Note: the PDK is modified. The flow below ran on IHP SG13G2 with a modified .lib file, in which the cells' delays, pin capacitances and power were randomly rescaled. The results are therefore not those of the original IHP SG13G2. The other PDK files (.lef, .gds, wire RC) are unchanged.

**config.mk**
```make
export PLATFORM = ihp-sg13g2
export DESIGN_NAME = eu_operand_fetch
export DESIGN_NICKNAME = d
export VERILOG_FILES = /design/src/rtl/pkg_dtypes.sv /design/src/rtl/eu_opfetch_stall_ctr.sv /design/src/rtl/eu_operand_fetch.sv
export SDC_FILE = /design/constraint.sdc
export NUM_CORES = 1
export LEC_CHECK = 0
export BUFFER_PORTS_ARGS = -buffer_cell sg13g2_buf_4
export CORE_MARGIN = 30
export CORE_UTILIZATION = 53
export CTS_CLUSTER_DIAMETER = 120
export DETAILED_ROUTE_END_ITERATION = 16
export GPL_TIMING_DRIVEN = 0
export HOLD_SLACK_MARGIN = 0.08
export LIB_FILES = /design/modified/sg13g2_stdcell_typ_1p20V_25C.lib
export PLACE_DENSITY = 0.92
export RECOVER_POWER = 100
export SETUP_SLACK_MARGIN = 0.4
export SLEW_MARGIN = 20
export SYNTH_ARGS = -nofsm -noshare
export SYNTH_HDL_FRONTEND = slang
export SYNTH_SLANG_ARGS = --single-unit
```
**constraint.sdc**
```tcl
create_clock -name clk -period 2.15 [get_ports clk]
set_input_delay 0.1075 -clock clk [delete_from_list [all_inputs] [get_ports clk]]
set_output_delay 0.1075 -clock clk [all_outputs]
set_load 0.005 [all_outputs]
```
**src/rtl/pkg_dtypes.sv**
```systemverilog
// Shared exec-unit datatypes: xbuf address/data words plus the operand-fetch
// instruction record and FSM state encoding.
package pkg_dtypes;

  localparam int unsigned EXEC_UNIT_ADDR_W = 8;
  localparam int unsigned EXEC_UNIT_DATA_W = 16;

  typedef logic [EXEC_UNIT_ADDR_W-1:0] type_exec_unit_addr;
  typedef logic [EXEC_UNIT_DATA_W-1:0] type_exec_unit_data;

  typedef struct packed {
    type_exec_unit_addr opa_addr;
    type_exec_unit_addr opb_addr;
    logic               opa_is_imm;
    logic               opb_is_imm;
    type_exec_unit_data imm;
    type_exec_unit_addr dest_addr;
  } type_eu_opfetch_ins;

  typedef enum logic [1:0] {
    OPF_IDLE,
    OPF_FETCH_A,
    OPF_FETCH_B,
    OPF_ISSUE
  } type_eu_opfetch_state;

endpackage

```
**src/rtl/eu_opfetch_stall_ctr.sv**
```systemverilog
// Saturating cycle counter with synchronous clear; counts unanswered xbuf request cycles.
module eu_opfetch_stall_ctr #(
  parameter int unsigned STALL_LIMIT = 64
) (
  input  logic                             clk,
  input  logic                             reset_n,
  input  logic                             clr,
  input  logic                             inc,
  output logic [$clog2(STALL_LIMIT+1)-1:0] count
);

  localparam int unsigned CNT_W = $clog2(STALL_LIMIT + 1);
  localparam logic [CNT_W-1:0] CNT_MAX = CNT_W'(STALL_LIMIT);

  always_ff @(posedge clk) begin
    if (!reset_n || clr) begin
      count <= '0;
    end else if (inc && (count != CNT_MAX)) begin
      count <= count + CNT_W'(1);
    end
  end

endmodule

```
**src/rtl/eu_operand_fetch.sv**
```systemverilog
// Operand-fetch initiator: pulls up to two operands from the xbuf and hands them to the ALU.
// Define EU_OPFETCH_TIMEOUT_EN to build the request stall counter behind stall_err_o.
module eu_operand_fetch
  import pkg_dtypes::*;
#(
  parameter int unsigned STALL_LIMIT = 64
) (
  input  logic               clk,
  input  logic               reset_n,
  input  logic               flush_i,
  input  logic               ins_valid_i,
  output logic               ins_ready_o,
  input  type_eu_opfetch_ins ins_i,
  output type_exec_unit_addr req_addr_o,
  output logic               req_valid_o,
  input  type_exec_unit_data resp_data_i,
  input  logic               resp_success_i,
  output logic               alu_valid_o,
  input  logic               alu_ready_i,
  output type_exec_unit_data alu_opa_o,
  output type_exec_unit_data alu_opb_o,
  output type_exec_unit_addr alu_dest_o,
  output logic               stall_err_o
);

  if (STALL_LIMIT == 0) begin : g_bad_stall_limit
    $error("STALL_LIMIT must be at least 1");
  end

  type_eu_opfetch_state state;
  type_exec_unit_data   opa_q;
  type_exec_unit_data   opb_q;
  type_exec_unit_addr   opb_addr_q;
  logic                 opb_imm_q;
  type_exec_unit_addr   dest_q;
  logic                 req_valid_q;
  type_exec_unit_addr   req_addr_q;
  logic                 alu_valid_q;
  logic                 accept;

  // Flush wins over a new instruction, so ready is withheld rather than dropping an accepted one.
  assign ins_ready_o = reset_n && !flush_i &&
                       ((state == OPF_IDLE) || ((state == OPF_ISSUE) && alu_ready_i));
  assign accept      = ins_valid_i && ins_ready_o;

  always_ff @(posedge clk) begin
    if (!reset_n) begin
      state       <= OPF_IDLE;
      opa_q       <= '0;
      opb_q       <= '0;
      opb_addr_q  <= '0;
      opb_imm_q   <= 1'b0;
      dest_q      <= '0;
      req_valid_q <= 1'b0;
      req_addr_q  <= '0;
      alu_valid_q <= 1'b0;
    end else if (flush_i) begin
      state       <= OPF_IDLE;
      req_valid_q <= 1'b0;
      req_addr_q  <= '0;
      alu_valid_q <= 1'b0;
    end else begin
      case (state)
        OPF_IDLE, OPF_ISSUE: begin
          if (accept) begin
            opb_addr_q <= ins_i.opb_addr;
            opb_imm_q  <= ins_i.opb_is_imm;
            dest_q     <= ins_i.dest_addr;
            if (ins_i.opa_is_imm) opa_q <= ins_i.imm;
            if (ins_i.opb_is_imm) opb_q <= ins_i.imm;
            if (!ins_i.opa_is_imm) begin
              state       <= OPF_FETCH_A;
              req_valid_q <= 1'b1;
              req_addr_q  <= ins_i.opa_addr;
              alu_valid_q <= 1'b0;
            end else if (!ins_i.opb_is_imm) begin
              state       <= OPF_FETCH_B;
              req_valid_q <= 1'b1;
              req_addr_q  <= ins_i.opb_addr;
              alu_valid_q <= 1'b0;
            end else begin
              state       <= OPF_ISSUE;
              req_valid_q <= 1'b0;
              req_addr_q  <= '0;
              alu_valid_q <= 1'b1;
            end
          end else if ((state == OPF_ISSUE) && alu_ready_i) begin
            state       <= OPF_IDLE;
            alu_valid_q <= 1'b0;
          end
        end
        OPF_FETCH_A: begin
          if (resp_success_i) begin
            opa_q <= resp_data_i;
            if (opb_imm_q) begin
              state       <= OPF_ISSUE;
              req_valid_q <= 1'b0;
              req_addr_q  <= '0;
              alu_valid_q <= 1'b1;
            end else begin
              state      <= OPF_FETCH_B;
              req_addr_q <= opb_addr_q;
            end
          end
        end
        OPF_FETCH_B: begin
          if (resp_success_i) begin
            opb_q       <= resp_data_i;
            state       <= OPF_ISSUE;
            req_valid_q <= 1'b0;
            req_addr_q  <= '0;
            alu_valid_q <= 1'b1;
          end
        end
        default: begin
          state       <= OPF_IDLE;
          req_valid_q <= 1'b0;
          alu_valid_q <= 1'b0;
        end
      endcase
    end
  end

  assign req_valid_o = req_valid_q;
  assign req_addr_o  = req_addr_q;
  assign alu_valid_o = alu_valid_q;
  assign alu_opa_o   = opa_q;
  assign alu_opb_o   = opb_q;
  assign alu_dest_o  = dest_q;

`ifdef EU_OPFETCH_TIMEOUT_EN
  localparam int unsigned STALL_W = $clog2(STALL_LIMIT + 1);

  logic [STALL_W-1:0] stall_count;
  logic               fetching;
  logic               stall_inc;
  logic               stall_clr;
  logic               stall_err_q;

  // Any cycle that is not an unanswered fetch (hit, other state, flush) restarts the count.
  assign fetching  = (state == OPF_FETCH_A) || (state == OPF_FETCH_B);
  assign stall_inc = fetching && !resp_success_i;
  assign stall_clr = flush_i || !stall_inc;

  eu_opfetch_stall_ctr #(
    .STALL_LIMIT(STALL_LIMIT)
  ) u_stall_ctr (
    .clk    (clk),
    .reset_n(reset_n),
    .clr    (stall_clr),
    .inc    (stall_inc),
    .count  (stall_count)
  );

  always_ff @(posedge clk) begin
    if (!reset_n || flush_i) begin
      stall_err_q <= 1'b0;
    end else if (stall_inc && (stall_count >= STALL_W'(STALL_LIMIT - 1))) begin
      stall_err_q <= 1'b1;
    end
  end

  assign stall_err_o = stall_err_q;
`else
  assign stall_err_o = 1'b0;
`endif

endmodule

```
**ihp-sg13g2_excerpts/config.mk**
```make
# From ihp-sg13g2/config.mk (excerpt)
# The design's config.mk overrides what is set with ?=.
export DONT_USE_CELLS += \
sg13g2_lgcp_1 \
sg13g2_sighold \
sg13g2_slgcp_1 \
sg13g2_dfrbp_2
export IO_PLACER_V ?= Metal2
export IO_PLACER_H ?= Metal3
export MIN_ROUTING_LAYER    ?= Metal2
export MAX_ROUTING_LAYER    ?= Metal5
```
**ihp-sg13g2_excerpts/tech.lef**
```lef
# From ihp-sg13g2/lef/sg13g2_tech.lef (excerpt)
LAYER Metal2
  TYPE ROUTING ;
  DIRECTION VERTICAL ;
  PITCH 0.48 ;
  WIDTH 0.20 ;
END Metal2
LAYER Metal3
  TYPE ROUTING ;
  DIRECTION HORIZONTAL ;
  PITCH 0.42 ;
  WIDTH 0.20 ;
END Metal3
LAYER Metal4
  TYPE ROUTING ;
  DIRECTION VERTICAL ;
  PITCH 0.48 ;
  WIDTH 0.20 ;
END Metal4
LAYER Metal5
  TYPE ROUTING ;
  DIRECTION HORIZONTAL ;
  PITCH 0.42 ;
  WIDTH 0.20 ;
END Metal5
# From ihp-sg13g2/lef/sg13g2_stdcell.lef (excerpt)
SITE CoreSite
  CLASS CORE ;
  SIZE 0.48 BY 3.78 ;
END CoreSite
```
**ihp-sg13g2_excerpts/setRC.tcl**
```tcl
# From ihp-sg13g2/setRC.tcl (excerpt)
# kohm/um and pF/um, for estimates until the routed wires are extracted.
set_layer_rc -layer Metal2 -resistance 2.53519E-03 -capacitance 1.69121E-04
set_layer_rc -layer Metal3 -resistance 1.54329E-03 -capacitance 1.82832E-04
set_layer_rc -layer Metal4 -resistance 6.31424E-04 -capacitance 1.66454E-04
set_layer_rc -layer Metal5 -resistance 6.84051E-04 -capacitance 8.57431E-05
set_wire_rc -signal -resistance 2.07259E-03 -capacitance 1.73072E-04
set_wire_rc -clock -resistance 2.48603E-03 -capacitance 1.44812E-04
```
**ihp-sg13g2_excerpts/modified/cells.lib**
```liberty
/* Modified .lib (not the original IHP SG13G2 values) */
/* Excerpt of the modified library that the flow read. It holds, for a selection of cell families,
   the type with the most instances after synthesis of run 1. Some cells of the worst setup path
   after synthesis of run 1 are included. Delay tables are given for some arcs of that path, cut to
   the rows and columns near its slews and loads. Where several tables fit an arc's edges, the
   slowest sets its delay; tables that set no delay on this path are left out. Further tables are
   examples, with their first few index points only. Everything else is left out. */
/* /design/modified/sg13g2_stdcell_typ_1p20V_25C.lib (modified) */
library (sg13g2_stdcell_typ_1p20V_25C) {
  delay_model : table_lookup;
  capacitive_load_unit (1,pf);
  leakage_power_unit : "1pW";
  time_unit : "1ns";
  voltage_unit : "1V";
  input_threshold_pct_fall : 50;
  input_threshold_pct_rise : 50;
  nom_voltage : 1.2;
  output_threshold_pct_fall : 50;
  output_threshold_pct_rise : 50;
  slew_lower_threshold_pct_fall : 20;
  slew_lower_threshold_pct_rise : 20;
  slew_upper_threshold_pct_fall : 80;
  slew_upper_threshold_pct_rise : 80;
  power_lut_template (POWER_7x7ds1) {
    variable_1 : input_transition_time;
    variable_2 : total_output_net_capacitance;
  }
  lu_table_template (TIMING_DELAY_7x7ds1) {
    variable_1 : input_net_transition;
    variable_2 : total_output_net_capacitance;
  }
  power_lut_template (passive_POWER_7x1ds1) {
    variable_1 : input_transition_time;
  }
  cell (sg13g2_a21oi_1) {
    area : 9.072;
    cell_leakage_power : 85.8578;
    pin (Y) {
      direction : "output";
      function : "!((A1*A2)+B1)";
    }
    pin (A1) {
      direction : "input";
      capacitance : 0.00277281;
      rise_capacitance : 0.00274705;
      fall_capacitance : 0.00279857;
    }
    pin (A2) {
      direction : "input";
      capacitance : 0.00280553;
      rise_capacitance : 0.00284815;
      fall_capacitance : 0.00276291;
    }
    pin (B1) {
      direction : "input";
      capacitance : 0.00264803;
      rise_capacitance : 0.0027129;
      fall_capacitance : 0.00258317;
    }
  }
  cell (sg13g2_a22oi_1) {
    area : 10.8486;
    pin (Y) {
      direction : "output";
      function : "!((A1*A2)+(B1*B2))";
      timing () {
        related_pin : "A2";
        timing_sense : negative_unate;
        timing_type : combinational;
        when : "(A1 * B1)";
        cell_rise (TIMING_DELAY_7x7ds1) {
          index_1 ("0.0186, 0.0966");
          index_2 ("0.001, 0.0234, 0.039");
          values ( \
            "0.0638471, 0.199857, 0.292908", \
            "0.0950947, 0.234989, 0.328615" \
          );
        }
      }
    }
    pin (A1) {
      direction : "input";
      capacitance : 0.00285532;
      rise_capacitance : 0.00283412;
      fall_capacitance : 0.00287652;
    }
    pin (A2) {
      direction : "input";
      capacitance : 0.00284803;
      rise_capacitance : 0.0028953;
      fall_capacitance : 0.00280078;
    }
    pin (B1) {
      direction : "input";
      capacitance : 0.00279484;
      rise_capacitance : 0.00292105;
      fall_capacitance : 0.00266864;
    }
    pin (B2) {
      direction : "input";
      capacitance : 0.00277416;
      rise_capacitance : 0.00283249;
      fall_capacitance : 0.00271584;
    }
  }
  cell (sg13g2_and2_1) {
    area : 9.072;
    cell_leakage_power : 210.543;
    pin (X) {
      direction : "output";
      function : "(A*B)";
      timing () {
        related_pin : "A";
        timing_sense : positive_unate;
        timing_type : combinational;
        cell_rise (TIMING_DELAY_7x7ds1) {
          index_1 ("0.0186, 0.0966");
          index_2 ("0.001, 0.0234");
          values ( \
            "0.0901646, 0.183712", \
            "0.133943, 0.228813" \
          );
        }
      }
    }
    pin (A) {
      direction : "input";
      capacitance : 0.00294937;
      rise_capacitance : 0.00295147;
      fall_capacitance : 0.00294726;
    }
    pin (B) {
      direction : "input";
      capacitance : 0.0029419;
      rise_capacitance : 0.00300382;
      fall_capacitance : 0.00287998;
    }
  }
  cell (sg13g2_buf_2) {
    area : 9.072;
    cell_leakage_power : 219.669;
    pin (X) {
      direction : "output";
      function : "A";
      timing () {
        related_pin : "A";
        timing_sense : positive_unate;
        timing_type : combinational;
        cell_rise (TIMING_DELAY_7x7ds1) {
          index_1 ("0.0186, 0.0966");
          index_2 ("0.001, 0.0468, 0.078");
          values ( \
            "0.0751315, 0.169111, 0.227756", \
            "0.125301, 0.220729, 0.27931" \
          );
        }
      }
    }
    pin (A) {
      direction : "input";
      capacitance : 0.00285499;
      rise_capacitance : 0.00290267;
      fall_capacitance : 0.00280732;
    }
  }
  cell (sg13g2_buf_4) {
    area : 14.5152;
    pin (X) {
      direction : "output";
      function : "A";
      timing () {
        related_pin : "A";
        timing_sense : positive_unate;
        timing_type : combinational;
        cell_rise (TIMING_DELAY_7x7ds1) {
          index_1 ("0.0186, 0.0966");
          index_2 ("0.001, 0.0936");
          values ( \
            "0.094956, 0.196272", \
            "0.150833, 0.253734" \
          );
        }
      }
    }
    pin (A) {
      direction : "input";
      capacitance : 0.00403534;
      rise_capacitance : 0.00420653;
      fall_capacitance : 0.00386417;
    }
  }
  cell (sg13g2_dfrbpq_1) {
    area : 48.9888;
    cell_leakage_power : 413.518;
    pin (Q) {
      direction : "output";
      function : "IQ";
      timing () {
        related_pin : "CLK";
        timing_sense : non_unate;
        timing_type : rising_edge;
        cell_rise (TIMING_DELAY_7x7ds1) {
          index_1 ("0.0186, 0.0966");
          index_2 ("0.001, 0.0234, 0.039");
          values ( \
            "0.264167, 0.37443, 0.447634", \
            "0.327662, 0.438896, 0.512296" \
          );
        }
      }
    }
    pin (CLK) {
      direction : "input";
      capacitance : 0.00296356;
      rise_capacitance : 0.0031772;
      fall_capacitance : 0.0027143;
      internal_power () {
        rise_power (passive_POWER_7x1ds1) {
          index_1 ("0.0186, 0.0966, 0.174");
          values ( \
            "0.0110468, 0.0106605, 0.0106869" \
          );
        }
      }
    }
    pin (D) {
      direction : "input";
      capacitance : 0.00151899;
      rise_capacitance : 0.0015082;
      fall_capacitance : 0.0015298;
    }
    pin (RESET_B) {
      direction : "input";
      capacitance : 0.00544273;
      rise_capacitance : 0.00545335;
      fall_capacitance : 0.00543387;
    }
    ff (IQ,IQN) {
      clear : "RESET_B'";
      clocked_on : "CLK";
      next_state : "D";
    }
  }
  cell (sg13g2_inv_1) {
    area : 5.4432;
    cell_leakage_power : 80.6441;
    pin (Y) {
      direction : "output";
      function : "!(A)";
      timing () {
        related_pin : "A";
        timing_sense : negative_unate;
        timing_type : combinational;
        cell_rise (TIMING_DELAY_7x7ds1) {
          index_1 ("0.0186, 0.0966, 0.174");
          index_2 ("0.001, 0.0234, 0.039");
          values ( \
            "0.0222099, 0.0916887, 0.138388", \
            "0.0430201, 0.137569, 0.186129", \
            "0.053416, 0.173912, 0.228136" \
          );
        }
      }
    }
    pin (A) {
      direction : "input";
      capacitance : 0.0026954;
      rise_capacitance : 0.00274405;
      fall_capacitance : 0.00264677;
    }
  }
  cell (sg13g2_mux2_1) {
    area : 18.144;
    cell_leakage_power : 216.778;
    pin (X) {
      direction : "output";
      function : "(!S*A0)+(S*A1)";
      timing () {
        related_pin : "A0";
        timing_sense : positive_unate;
        timing_type : combinational;
        cell_rise (TIMING_DELAY_7x7ds1) {
          index_1 ("0.0186, 0.0966, 0.174");
          index_2 ("0.001, 0.0234");
          values ( \
            "0.122087, 0.231219", \
            "0.176967, 0.286613", \
            "0.214313, 0.325339" \
          );
        }
      }
      internal_power () {
        related_pin : "S";
        rise_power (POWER_7x7ds1) {
          index_1 ("0.0186, 0.0966, 0.174");
          index_2 ("0.001, 0.0234, 0.039");
          values ( \
            "0.0117998, 0.0122946, 0.0123303", \
            "0.0116811, 0.0121507, 0.0122267", \
            "0.0116405, 0.0120181, 0.0120982" \
          );
        }
      }
    }
    pin (A0) {
      direction : "input";
      capacitance : 0.00258591;
      rise_capacitance : 0.0026254;
      fall_capacitance : 0.00254641;
    }
    pin (A1) {
      direction : "input";
      capacitance : 0.00268269;
      rise_capacitance : 0.00272202;
      fall_capacitance : 0.00264336;
    }
    pin (S) {
      direction : "input";
      capacitance : 0.00469679;
      rise_capacitance : 0.00473983;
      fall_capacitance : 0.00465375;
    }
  }
  cell (sg13g2_nand2_1) {
    area : 7.2576;
    cell_leakage_power : 58.4968;
    pin (Y) {
      direction : "output";
      function : "!(A*B)";
      timing () {
        related_pin : "B";
        timing_sense : negative_unate;
        timing_type : combinational;
        cell_fall (TIMING_DELAY_7x7ds1) {
          index_1 ("0.0966, 0.174");
          index_2 ("0.001, 0.0234, 0.039");
          values ( \
            "0.085363, 0.236036, 0.328225", \
            "0.105779, 0.280793, 0.377523" \
          );
        }
      }
    }
    pin (A) {
      direction : "input";
      capacitance : 0.00331882;
      rise_capacitance : 0.00336679;
      fall_capacitance : 0.00327085;
    }
    pin (B) {
      direction : "input";
      capacitance : 0.00342484;
      rise_capacitance : 0.00356043;
      fall_capacitance : 0.00328923;
    }
  }
  cell (sg13g2_nor2_1) {
    area : 7.2576;
    cell_leakage_power : 66.3388;
    pin (Y) {
      direction : "output";
      function : "!(A+B)";
      timing () {
        related_pin : "A";
        timing_sense : negative_unate;
        timing_type : combinational;
        cell_rise (TIMING_DELAY_7x7ds1) {
          index_1 ("0.0186, 0.0966");
          index_2 ("0.001, 0.0234");
          values ( \
            "0.0650192, 0.268021", \
            "0.101696, 0.316262" \
          );
        }
      }
    }
    pin (A) {
      direction : "input";
      capacitance : 0.00340556;
      rise_capacitance : 0.00337364;
      fall_capacitance : 0.00343748;
    }
    pin (B) {
      direction : "input";
      capacitance : 0.00326935;
      rise_capacitance : 0.0033519;
      fall_capacitance : 0.00318678;
    }
  }
  cell (sg13g2_o21ai_1) {
    area : 9.072;
    cell_leakage_power : 145.636;
    pin (Y) {
      direction : "output";
      function : "!((A1+A2)*B1)";
      timing () {
        related_pin : "B1";
        timing_sense : negative_unate;
        timing_type : combinational;
        when : "(!A1 * A2)";
        cell_rise (TIMING_DELAY_7x7ds1) {
          index_1 ("0.0186, 0.0966");
          index_2 ("0.001, 0.0234");
          values ( \
            "0.0322399, 0.127751", \
            "0.0614902, 0.181125" \
          );
        }
      }
      internal_power () {
        related_pin : "B1";
        rise_power (POWER_7x7ds1) {
          index_1 ("0.0186, 0.0966, 0.174");
          index_2 ("0.001, 0.0234");
          values ( \
            "0.00144996, 0.00188966", \
            "0.00131865, 0.00168758", \
            "0.0014456, 0.00156373" \
          );
        }
      }
    }
    pin (A1) {
      direction : "input";
      capacitance : 0.00411329;
      rise_capacitance : 0.0042263;
      fall_capacitance : 0.00400028;
    }
    pin (A2) {
      direction : "input";
      capacitance : 0.00407553;
      rise_capacitance : 0.0043036;
      fall_capacitance : 0.00384747;
    }
    pin (B1) {
      direction : "input";
      capacitance : 0.00391575;
      rise_capacitance : 0.00402554;
      fall_capacitance : 0.00380596;
    }
  }
  cell (sg13g2_or2_1) {
    area : 9.072;
    cell_leakage_power : 85.0223;
    pin (X) {
      direction : "output";
      function : "(A+B)";
      timing () {
        related_pin : "A";
        timing_sense : positive_unate;
        timing_type : combinational;
        cell_rise (TIMING_DELAY_7x7ds1) {
          index_1 ("0.0186, 0.0966, 0.174");
          index_2 ("0.001, 0.0234, 0.039");
          values ( \
            "0.0749677, 0.162714, 0.220479", \
            "0.124395, 0.212837, 0.270674", \
            "0.156271, 0.245869, 0.303651" \
          );
        }
      }
    }
    pin (A) {
      direction : "input";
      capacitance : 0.00293781;
      rise_capacitance : 0.00292657;
      fall_capacitance : 0.00294905;
    }
    pin (B) {
      direction : "input";
      capacitance : 0.00273357;
      rise_capacitance : 0.00279526;
      fall_capacitance : 0.00267187;
    }
  }
  cell (sg13g2_tiehi) {
    area : 7.2576;
    cell_leakage_power : 62.1307;
    pin (L_HI) {
      direction : "output";
      function : "1";
    }
  }
  cell (sg13g2_xor2_1) {
    area : 14.5152;
    cell_leakage_power : 249.503;
    pin (X) {
      direction : "output";
      function : "(A^B)";
      timing () {
        related_pin : "A";
        timing_sense : non_unate;
        timing_type : combinational;
        cell_rise (TIMING_DELAY_7x7ds1) {
          index_1 ("0.0186, 0.0966");
          index_2 ("0.001, 0.0234, 0.039");
          values ( \
            "0.0687097, 0.22308, 0.328809", \
            "0.102187, 0.261807, 0.36788" \
          );
        }
      }
    }
    pin (A) {
      direction : "input";
      capacitance : 0.00660706;
      rise_capacitance : 0.0066857;
      fall_capacitance : 0.00652841;
    }
    pin (B) {
      direction : "input";
      capacitance : 0.00590595;
      rise_capacitance : 0.00599929;
      fall_capacitance : 0.00581262;
    }
  }
}
```
(results with the modified .lib)
## Use of the excerpt's cells after synthesis of run 1

Cells by type:

| cell | number | area of all instances (µm²) |
|---|---|---|
| dfrbpq_1 | 61 | 2988.3 |
| mux2_1 | 53 | 961.6 |
| o21ai_1 | 48 | 435.5 |
| nand2_1 | 27 | 196.0 |
| a21oi_1 | 25 | 226.8 |
| and2_1 | 19 | 172.4 |
| inv_1 | 18 | 98.0 |
| nor2_1 | 10 | 72.6 |
| buf_2 | 9 | 81.6 |
| a22oi_1 | 5 | 54.2 |
| buf_4 | 4 | 58.1 |
| xor2_1 | 1 | 14.5 |
| or2_1 | 1 | 9.1 |
| tiehi | 1 | 7.3 |
| types not in the excerpt (15) | 74 | 858.2 |
| total | 356 | 6234.1 |

## Slew, load and delay along the worst setup path after synthesis of run 1

Ideal clock, no wire load.

- Kind: reg-to-reg
- Launch clock arrival: 0.0000 ns

Arc by arc:

| cell | timing arc | edge in and out | input transition (ns) | fanout | output load (pF) | arc delay (ns) | arrival at the output (ns) |
|---|---|---|---|---|---|---|---|
| dfrbpq_1 | CLK to Q | rise to rise | 0.0000 | 6 | 0.0181 | 0.3329 | 0.3329 |
| nand2b_1 | A_N to Y | rise to rise | 0.1398 | 1 | 0.0029 | 0.1470 | 0.4800 |
| buf_2 | A to X | rise to rise | 0.0641 | 8 | 0.0349 | 0.1746 | 0.6545 |
| nand2_1 | B to Y | rise to fall | 0.1094 | 1 | 0.0028 | 0.1012 | 0.7557 |
| a22oi_1 | A2 to Y | fall to rise | 0.0558 | 1 | 0.0029 | 0.0904 | 0.8462 |
| buf_2 | A to X | rise to rise | 0.0714 | 5 | 0.0250 | 0.1589 | 1.0051 |
| buf_4 | A to X | rise to rise | 0.0845 | 10 | 0.0396 | 0.1850 | 1.1900 |
| nand3_1 | C to Y | rise to fall | 0.0773 | 1 | 0.0038 | 0.1344 | 1.3245 |
| o21ai_1 | B1 to Y | fall to rise | 0.0962 | 1 | 0.0015 | 0.0641 | 1.3885 |

- Data arrival time: 1.3885 ns
- Data required time: 1.9225 ns
- Slack: 0.5340 ns

(results with the modified .lib)
==> metrics.yaml, run 1 <==
run_status: "aborted with a tool error"
stop_stage: "5_1_grt"
error: "[ERROR DPL-0038] Utilization greater than 100%, impossible to legalize"
die_height_um: 168
dp.final_hpwl_um: 13800
start_util_pct: 54.5
yosys_warnings: 1
detailedPlace.worstSlack_ns: -0.490
cts.path.max_buffers: 2
synth.top_cells.by_count: "sg13g2_dfrbpq_1 (61), sg13g2_mux2_1 (53), sg13g2_o21ai_1 (48)"
synth_top_flop_cell: "sg13g2_dfrbpq_1"
synth_seq_area_share_pct: 47.9
cts-buffers-inserted: 17
synth.lib_cells_used.distinct: 29
pin_count_of_the_biggest_net_entering_global_routing: 17
gp_congestion: 0.580
io_buffer_count: 113
ys_ff_latch: 61
synth_area_sq_um: 6230
cts_num_sinks: 61
synth_most_common_cell: "sg13g2_dfrbpq_1"
synth.top_cells.by_area: "sg13g2_dfrbpq_1 (48%), sg13g2_mux2_1 (15%), sg13g2_o21ai_1 (7.0%)"
floorplan.rows: 28
largest_area_contributor_in_the_synthesized_netlist: "sg13g2_dfrbpq_1"
cts_root_buf: "sg13g2_buf_4"
worstEndpointGrtRepair: "ins_ready_o"
synthCells: 356
avgSynthCellArea_sq_um: 17.5
io-pin-count: 116
yosys.area.top_type_share_pct: 47.9
timing.repair.worst_endpoint_type: "output port"
ctsHtreeMaxLevel: 4
floorplan.die.width_um: 168
-- per-stage QoR --
stage	area, sq um	instances	hold slack, ns	utilization, %
CTS	10700	656	0.0806	93.7
detailed placement	8480	552	0.420	74.2
global placement	8310	529	0.423	72.7
floorplan	6670	416	0.299	-
-- cell families after synthesis --
logic type	after synthesis	share of synthesized area, %
DFF	61	47.9
xor gates and xnor gates	1	0.233
AOI/OAI and AO/OA	89	14.0
buffers and inverters	48	7.97
and+or+nand+nor	102	14.2
muxes	53	15.4
other	2	0.233
-- repair_timing --
action                                  in CTS
hold buffers                                47
resized for setup                           92
hold endpoints to repair                    39
pin swaps                                   24
endpoints found under the setup margin      59
setup buffers                               37
==> inputs of run 2 (changes only) <==
--- a/config.mk
+++ b/config.mk
@@ -7,15 +7,12 @@
 export LEC_CHECK = 0
 export BUFFER_PORTS_ARGS = -buffer_cell sg13g2_buf_4
 export CORE_MARGIN = 30
-export CORE_UTILIZATION = 53
-export CTS_CLUSTER_DIAMETER = 120
+export CORE_UTILIZATION = 40
 export DETAILED_ROUTE_END_ITERATION = 16
 export GPL_TIMING_DRIVEN = 0
-export HOLD_SLACK_MARGIN = 0.08
 export LIB_FILES = /design/modified/sg13g2_stdcell_typ_1p20V_25C.lib
-export PLACE_DENSITY = 0.92
+export PLACE_DENSITY_LB_ADDON = 0.15
 export RECOVER_POWER = 100
-export SETUP_SLACK_MARGIN = 0.4
 export SLEW_MARGIN = 20
 export SYNTH_ARGS = -nofsm -noshare
 export SYNTH_HDL_FRONTEND = slang
(results with the modified .lib)
==> metrics.yaml, run 2 <==
cts_tree: "done"
synth_area_sq_um: 6230  # unchanged
drt_wl_total_um: 16700
timing.max_cap.violations: 0
cts-buffers-inserted: 17  # unchanged
worstMarginPinSlew_ns: 0.304
hp-class: "in -> reg"
synth_seq_area_share_pct: 47.9  # unchanged
floorplan.die.width_um: 185  # +9.7%
diodes: 0
fp.coreArea_sq_um: 15000
highest_attainable_clock_frequency_mhz: 494
vdd_drop_max_mv: 3.46
final_layout_size_suffix_gt1_share_pct: 20.1
ctsHtreeMaxLevel: 4  # unchanged
start_util_pct: 41.5  # -13 points
critical_path.slowest_cell: "sg13g2_dfrbpq_2"
final_cell_mix: "sg13g2_buf_4 (72), sg13g2_tiehi (61), sg13g2_dfrbpq_1 (59)"
nFillCells: 806
routed_wire_per_std_cell_um: 28.3
critPathKind: "reg -> reg"
grt.total_usage_pct: 6.63
route.detailed.drc: 0
grt_antenna_before_repair: 0
clk-insertion-delay-late_ns: 0.48
final_antenna_net_count: 0
run_status: "finished with violations"
route.detailed.vias_per_inst: 5.34
critical-path-max-stage-delay_ns: 0.35
gp_congestion: 0.560  # -3.5%
whs_ns: 0.0371
register_area_sq_um: 2990
min_period_ns: 2.02
floorplan.rows: 32  # +14%
final_cell_area_sq_um: 9210
synth_top_flop_cell: "sg13g2_dfrbpq_1"
pin_count_of_the_biggest_net_entering_global_routing: 17
ys_ff_latch: 61  # unchanged
die-area_sq_um: 34200
io-pin-count: 116  # unchanged
crit_path_dat_ns: 2.29
multi_input_comb_area_sq_um: 2740
timing.clock.skew_ns: 0.00363
failed_checks: "fanout limit"
grt_pass1_vias: 3378
timing.final.ws_setup_ns: 0.126
p_per_area_nw_per_um2: 300
max_fanout_violation_count: 1
dp.final_hpwl_um: 13900  # +0.85%
largest_area_contributor_in_the_synthesized_netlist: "sg13g2_dfrbpq_1"
worstPathCellList: "buf_8 -> buf_2 -> nor2b_2 -> a22oi_1 -> buf_2 -> buf_4 -> buf_1 -> o21ai_1 -> a21oi_1"
synth_most_common_cell: "sg13g2_dfrbpq_1"
synth.top_cells.by_area: "sg13g2_dfrbpq_1 (48%), sg13g2_mux2_1 (15%), sg13g2_o21ai_1 (7.0%)"
worst_slew_margin_relative_to_its_limit_pct: 87.9
finalHoldViolations: 0
detail_route.iter0.violations: 177
cts_root_buf: "sg13g2_buf_4"
cp_top_delay_family: "buffers and inverters"
detailedPlace.worstSlack_ns: -0.526  # -0.0359 ns
final_common_cell: "sg13g2_buf_4"
cp_num_buf_inv: 5
timing_max_transition_violations_final: 0
gr-total-overflow: 0
cp-start-kind: "flop"
post_dp_cell_area_sq_um: 8480  # unchanged
area_growth_pct: 47.8
yosys.area.top_type_share_pct: 47.9  # unchanged
dr_total_vias: 3156
final_cycle_utilization_of_the_critical_path_pct: 94.1
nets: 654
cts_num_sinks: 61  # unchanged
cts.path.max_buffers: 2  # unchanged
grt_pass1_wl_um: 24800
synth.lib_cells_used.distinct: 29  # unchanged
n_taps: 0
first_pass_iters: 4
setup_viol: 0
cellLeakagePower_uw: 0.452
avgSynthCellArea_sq_um: 17.5  # unchanged
yosys_warnings: 1  # unchanged
io_buffer_count: 113  # unchanged
timing.critical_path.to_type: "flop"
clk_transition_reported_paths_ns: 0.05
die_height_um: 185  # +9.7%
critPathMostFrequentCell: "sg13g2_buf_2"
synth.top_cells.by_count: "sg13g2_dfrbpq_1 (61), sg13g2_mux2_1 (53), sg13g2_o21ai_1 (48)"
maximum_fanout_along_the_worst_path: 8
synthCells: 356  # unchanged
cp.required_ns: 2.41
-- run 2: path summary, 6_finish.rpt --
check,start,to,slack (ns),cells past startpoint
hold reg to reg,alu_opb_o[5],alu_opb_o[5],0.44,2
setup / recovery,state[1],alu_opb_o[7],0.13,9
setup reg to reg,state[1],alu_opb_o[7],0.13,9
hold / removal,ins_i[29],opb_addr_q[3],0.04,3
-- run 2: metal layers --
layer / up-vias / wire length (um) / GRT usage, %
Metal1: 1692 / - / -
Metal2: 1407 / 9070 / 16.9
Metal3: 57 / 7190 / 10.3
Metal4: 0 / 447 / 0
Metal5: - / 0 / 0
-- run 2: what timing repair did --
| item | CTS | global route |
|---|---|---|
| gates resized for setup | 8 | 10 |
| setup buffers | 1 | 4 |
| hold endpoints to repair | 7 | 5 |
| pin swaps | 1 | 2 |
| setup endpoints to repair | 47 | 39 |
| hold buffers | 9 | 5 |
-- run 2: kinds of logic after synthesis --
group | Yosys count | synth area share [%]
flip-flops | 61 | 47.9
AO/OA/AOI/OAI | 89 | 14.0
AND/OR/NAND/NOR | 102 | 14.2
buffers and inverters | 48 | 7.97
multiplexers | 53 | 15.4
other | 2 | 0.233
XOR/XNOR | 1 | 0.233
-- run 2: worst reg2reg max path, stage delays in order (launching register included) --
cell	delay [ns]
sg13g2_dfrbpq_2	0.35
sg13g2_buf_8	0.13
sg13g2_buf_2	0.16
sg13g2_nor2b_2	0.19
sg13g2_a22oi_1	0.12
sg13g2_buf_2	0.18
sg13g2_buf_4	0.17
sg13g2_buf_1	0.25
sg13g2_o21ai_1	0.18
sg13g2_a21oi_1	0.09
-- run 2: cell type report --
| type | count | area share, % |
|---|---|---|
| Sequential cell | 61 | 32.5 |
| Multi-Input combinational cell | 245 | 29.7 |
| Timing Repair Buffer | 155 | 22.9 |
| Tie cell | 62 | 4.88 |
| Clock buffer | 20 | 4.55 |
| Buffer | 29 | 4.31 |
| Inverter | 19 | 1.14 |
-- run 2: metrics by stage --
stage	setup TNS (ns)	util (%)	total power, uW	cells
after floorplan	0	-	1800	416
after global placement	0	55.3	1930	529
after detailed placement	-5.96	56.4	1950	552
after CTS	0	60.3	2790	582
after global routing	-0.00346	61.3	2880	591
final	0	61.3	2770	591
-- run 2: where the power goes --
part	internal (uW)	switching, uW	total, uW
Combinational	186	155	341
Clock	477	351	829
Sequential	1580	12.6	1600
Total	2250	519	2770
Note: power is estimated with default switching activity, not from simulation.
==> inputs of run 3 (changes only) <==
--- a/config.mk
+++ b/config.mk
@@ -5,6 +5,7 @@
 export SDC_FILE = /design/constraint.sdc
 export NUM_CORES = 1
 export LEC_CHECK = 0
+export ABC_AREA = 1
 export BUFFER_PORTS_ARGS = -buffer_cell sg13g2_buf_4
 export CORE_MARGIN = 30
 export CORE_UTILIZATION = 40
(results with the modified .lib)
==> metrics.yaml, run 3 <==
min_period_ns: 2.05  # +0.0234 ns
cts-buffers-inserted: 17  # unchanged
topRoutingLayerUsed: "Metal4"
clk-insertion-delay-late_ns: 0.48  # about the same
final_layout_size_suffix_gt1_share_pct: 21.4  # +1.2 points
die-area_sq_um: 34800  # +1.8%
floorplan.rows: 33  # +3.1%
die_height_um: 187  # +0.92%
fp.coreArea_sq_um: 15700  # +4.7%
synth.top_cells.by_area: "sg13g2_dfrbpq_1 (47%), sg13g2_a21oi_1 (14%), sg13g2_inv_1 (8.0%)"
cts_tree: "done"
highest_attainable_clock_frequency_mhz: 489  # -1.1%
synth_seq_area_share_pct: 46.7  # -1.3 points
n_taps: 0  # unchanged
cp-start-kind: "flop"
timing_max_transition_violations_final: 0  # unchanged
setup_viol: 0  # unchanged
cts.path.max_buffers: 2  # unchanged
final_cells: 725  # +23%
final_common_cell: "sg13g2_a21oi_1"
yosys.area.top_type_share_pct: 46.7  # -1.3 points
area_growth_pct: 55.9
avgSynthCellArea_sq_um: 14.4  # -18%
timing.final.ws_setup_ns: 0.103  # -0.0234 ns
clk_transition_reported_paths_ns: 0.05  # about the same
yosys_warnings: 1  # unchanged
final_cycle_utilization_of_the_critical_path_pct: 95.2  # +1.1 points
drt_wl_total_um: 18200  # +9.1%
cts_root_buf: "sg13g2_buf_4"
grt_pass1_vias: 3789  # +12%
io-pin-count: 116  # unchanged
maximum_fanout_along_the_worst_path: 6  # -2
failed_checks: "fanout limit"
fin_setup_tns_ns: 0  # unchanged
crit_path_dat_ns: 2.31  # +0.02 ns
critPathMostFrequentCell: "sg13g2_buf_1"
synth.lib_cells_used.distinct: 28  # -3.4%
length_of_routed_metal4_wiring_um: 470  # +5.1%
gr-total-overflow: 0  # unchanged
synth.top_cells.by_count: "sg13g2_a21oi_1 (97), sg13g2_inv_1 (94), sg13g2_dfrbpq_1 (61)"
totalPowerFinal_uw: 2810  # +1.5%
critical_path.slowest_cell: "sg13g2_dfrbpq_1"
ctsHtreeMaxLevel: 4  # unchanged
grt_pass1_wl_um: 26300  # +6.4%
final_cell_mix: "sg13g2_a21oi_1 (96), sg13g2_inv_1 (92), sg13g2_buf_4 (71)"
cp_num_buf_inv: 8  # +3
rsz0062_at_grt: "yes"
route.detailed.vias_per_inst: 5.07  # -5.1%
routed_wire_per_std_cell_um: 25.1  # -11%
route.detailed.drc: 0  # unchanged
timing.clock.skew_ns: 0.00307  # -0.000567 ns
finalHoldViolations: 0  # unchanged
synthCells: 445  # +25%
floorplan.die.width_um: 187  # +0.92%
vdd_drop_max_mv: 7.90  # +130%
nets: 788  # +20%
cp.required_ns: 2.42  # about the same
final_antenna_net_count: 0  # unchanged
run_status: "finished with violations"
grt_antenna_before_repair: 0  # unchanged
largest_area_contributor_in_the_synthesized_netlist: "sg13g2_dfrbpq_1"
ys_ff_latch: 61  # unchanged
worst_slew_margin_relative_to_its_limit_pct: 86.8  # -1.1 points
max_fanout_violation_count: 1  # unchanged
metal3_wirelength_um: 7420  # +3.2%
dpl.cell_count: 641  # +16%
critPathKind: "reg -> reg"
cts_num_sinks: 61  # unchanged
drt-metal2-wl_um: 10300  # +14%
synth_most_common_cell: "sg13g2_a21oi_1"
detail_route.iter0.violations: 186  # +5.1%
cellLeakagePower_uw: 0.457  # +1.1%
gp_congestion: 0.562  # +0.43%
timing.max_cap.violations: 0  # unchanged
start_util_pct: 40.7  # -0.78 points
first_pass_iters: 4  # unchanged
grt.total_usage_pct: 6.95  # +0.33 points
dp.final_hpwl_um: 14000  # +1.2%
dr_total_vias: 3674  # +16%
p_per_area_nw_per_um2: 281  # -6.4%
timing.critical_path.to_type: "flop"
worstPathCellList: "buf_8 -> xor2_1 -> buf_1 -> nor2_2 -> nor2_2 -> buf_1 -> buf_1 -> buf_1 -> buf_1 -> buf_1 -> buf_1 -> a21oi_1 -> nor2b_1"
synth_area_sq_um: 6400  # +2.7%
io_buffer_count: 113  # unchanged
worstMarginPinSlew_ns: 0.331  # +0.0267 ns
detailedPlace.worstSlack_ns: -0.187  # +0.339 ns
hp-class: "in -> reg"
critical-path-max-stage-delay_ns: 0.33  # -0.02 ns
pin_count_of_the_biggest_net_entering_global_routing: 17  # unchanged
synth_top_flop_cell: "sg13g2_dfrbpq_1"
diodes: 0  # unchanged
cp_top_delay_family: "buffers and inverters"
[run 3: cell families after synthesis]
family | synth area share, %
compound gates | 24.4
buf+inv | 13.9
simple gates | 10.9
flops | 46.7
mux | 3.68
other cells | 0.227
xor+xnor | 0.227
[run 3: worst min-delay path, cell delays in order]
cell            delay, ns
sg13g2_buf_4         0.08
sg13g2_a21oi_1       0.18
sg13g2_a21oi_2       0.09
[run 3: worst paths after layout]
path | from | end | slack [ns] | cells past startpoint
worst max register to register | state[1] | state[1] | 0.10 | 13
worst min-delay path | resp_data_i[1] | alu_opa_o[1] | 0.03 | 3
worst max-delay path | state[1] | state[1] | 0.10 | 13
worst min register to register | alu_dest_o[2] | alu_dest_o[2] | 0.44 | 2
[run 3: where the power goes]
part,internal (uW),switching (uW)
registers,1590,11.8
logic,181,186
clock network,478,364
[run 3: per-stage QoR]
step                      hold slack (ns)  area, sq um  util (%)
final                              0.0285         9980      63.4
after global routing               0.0146         9980      63.4
after CTS                         0.00361         9830      62.4
after detailed placement            0.395         8650      54.9
after global placement              0.362         8480      53.9
after floorplan                     0.278         6840         -
[run 3: final cells by class]
type	instances	area, sq um
Multi-Input combinational cell	252	2540
Fill cell	811	5760
Sequential cell	61	2990
Buffer	24	287
Timing Repair Buffer	200	2700
Inverter	106	606
Clock buffer	20	419
Tie cell	62	450
[run 3: per-layer routing]
| layer | GRT usage [%] | up-vias |
|---|---|---|
| Metal4 | 0.0518 | 0 |
| Metal5 | 0 | - |
| Metal1 | - | 1953 |
| Metal3 | 10.1 | 72 |
| Metal2 | 18.6 | 1649 |
[run 3: repair_timing]
item	CTS	global route
hold endpoints to repair	35	2
pin swaps	2	4
setup buffers	5	14
hold buffers	44	2
gates resized for setup	6	13
setup endpoints to repair	23	38
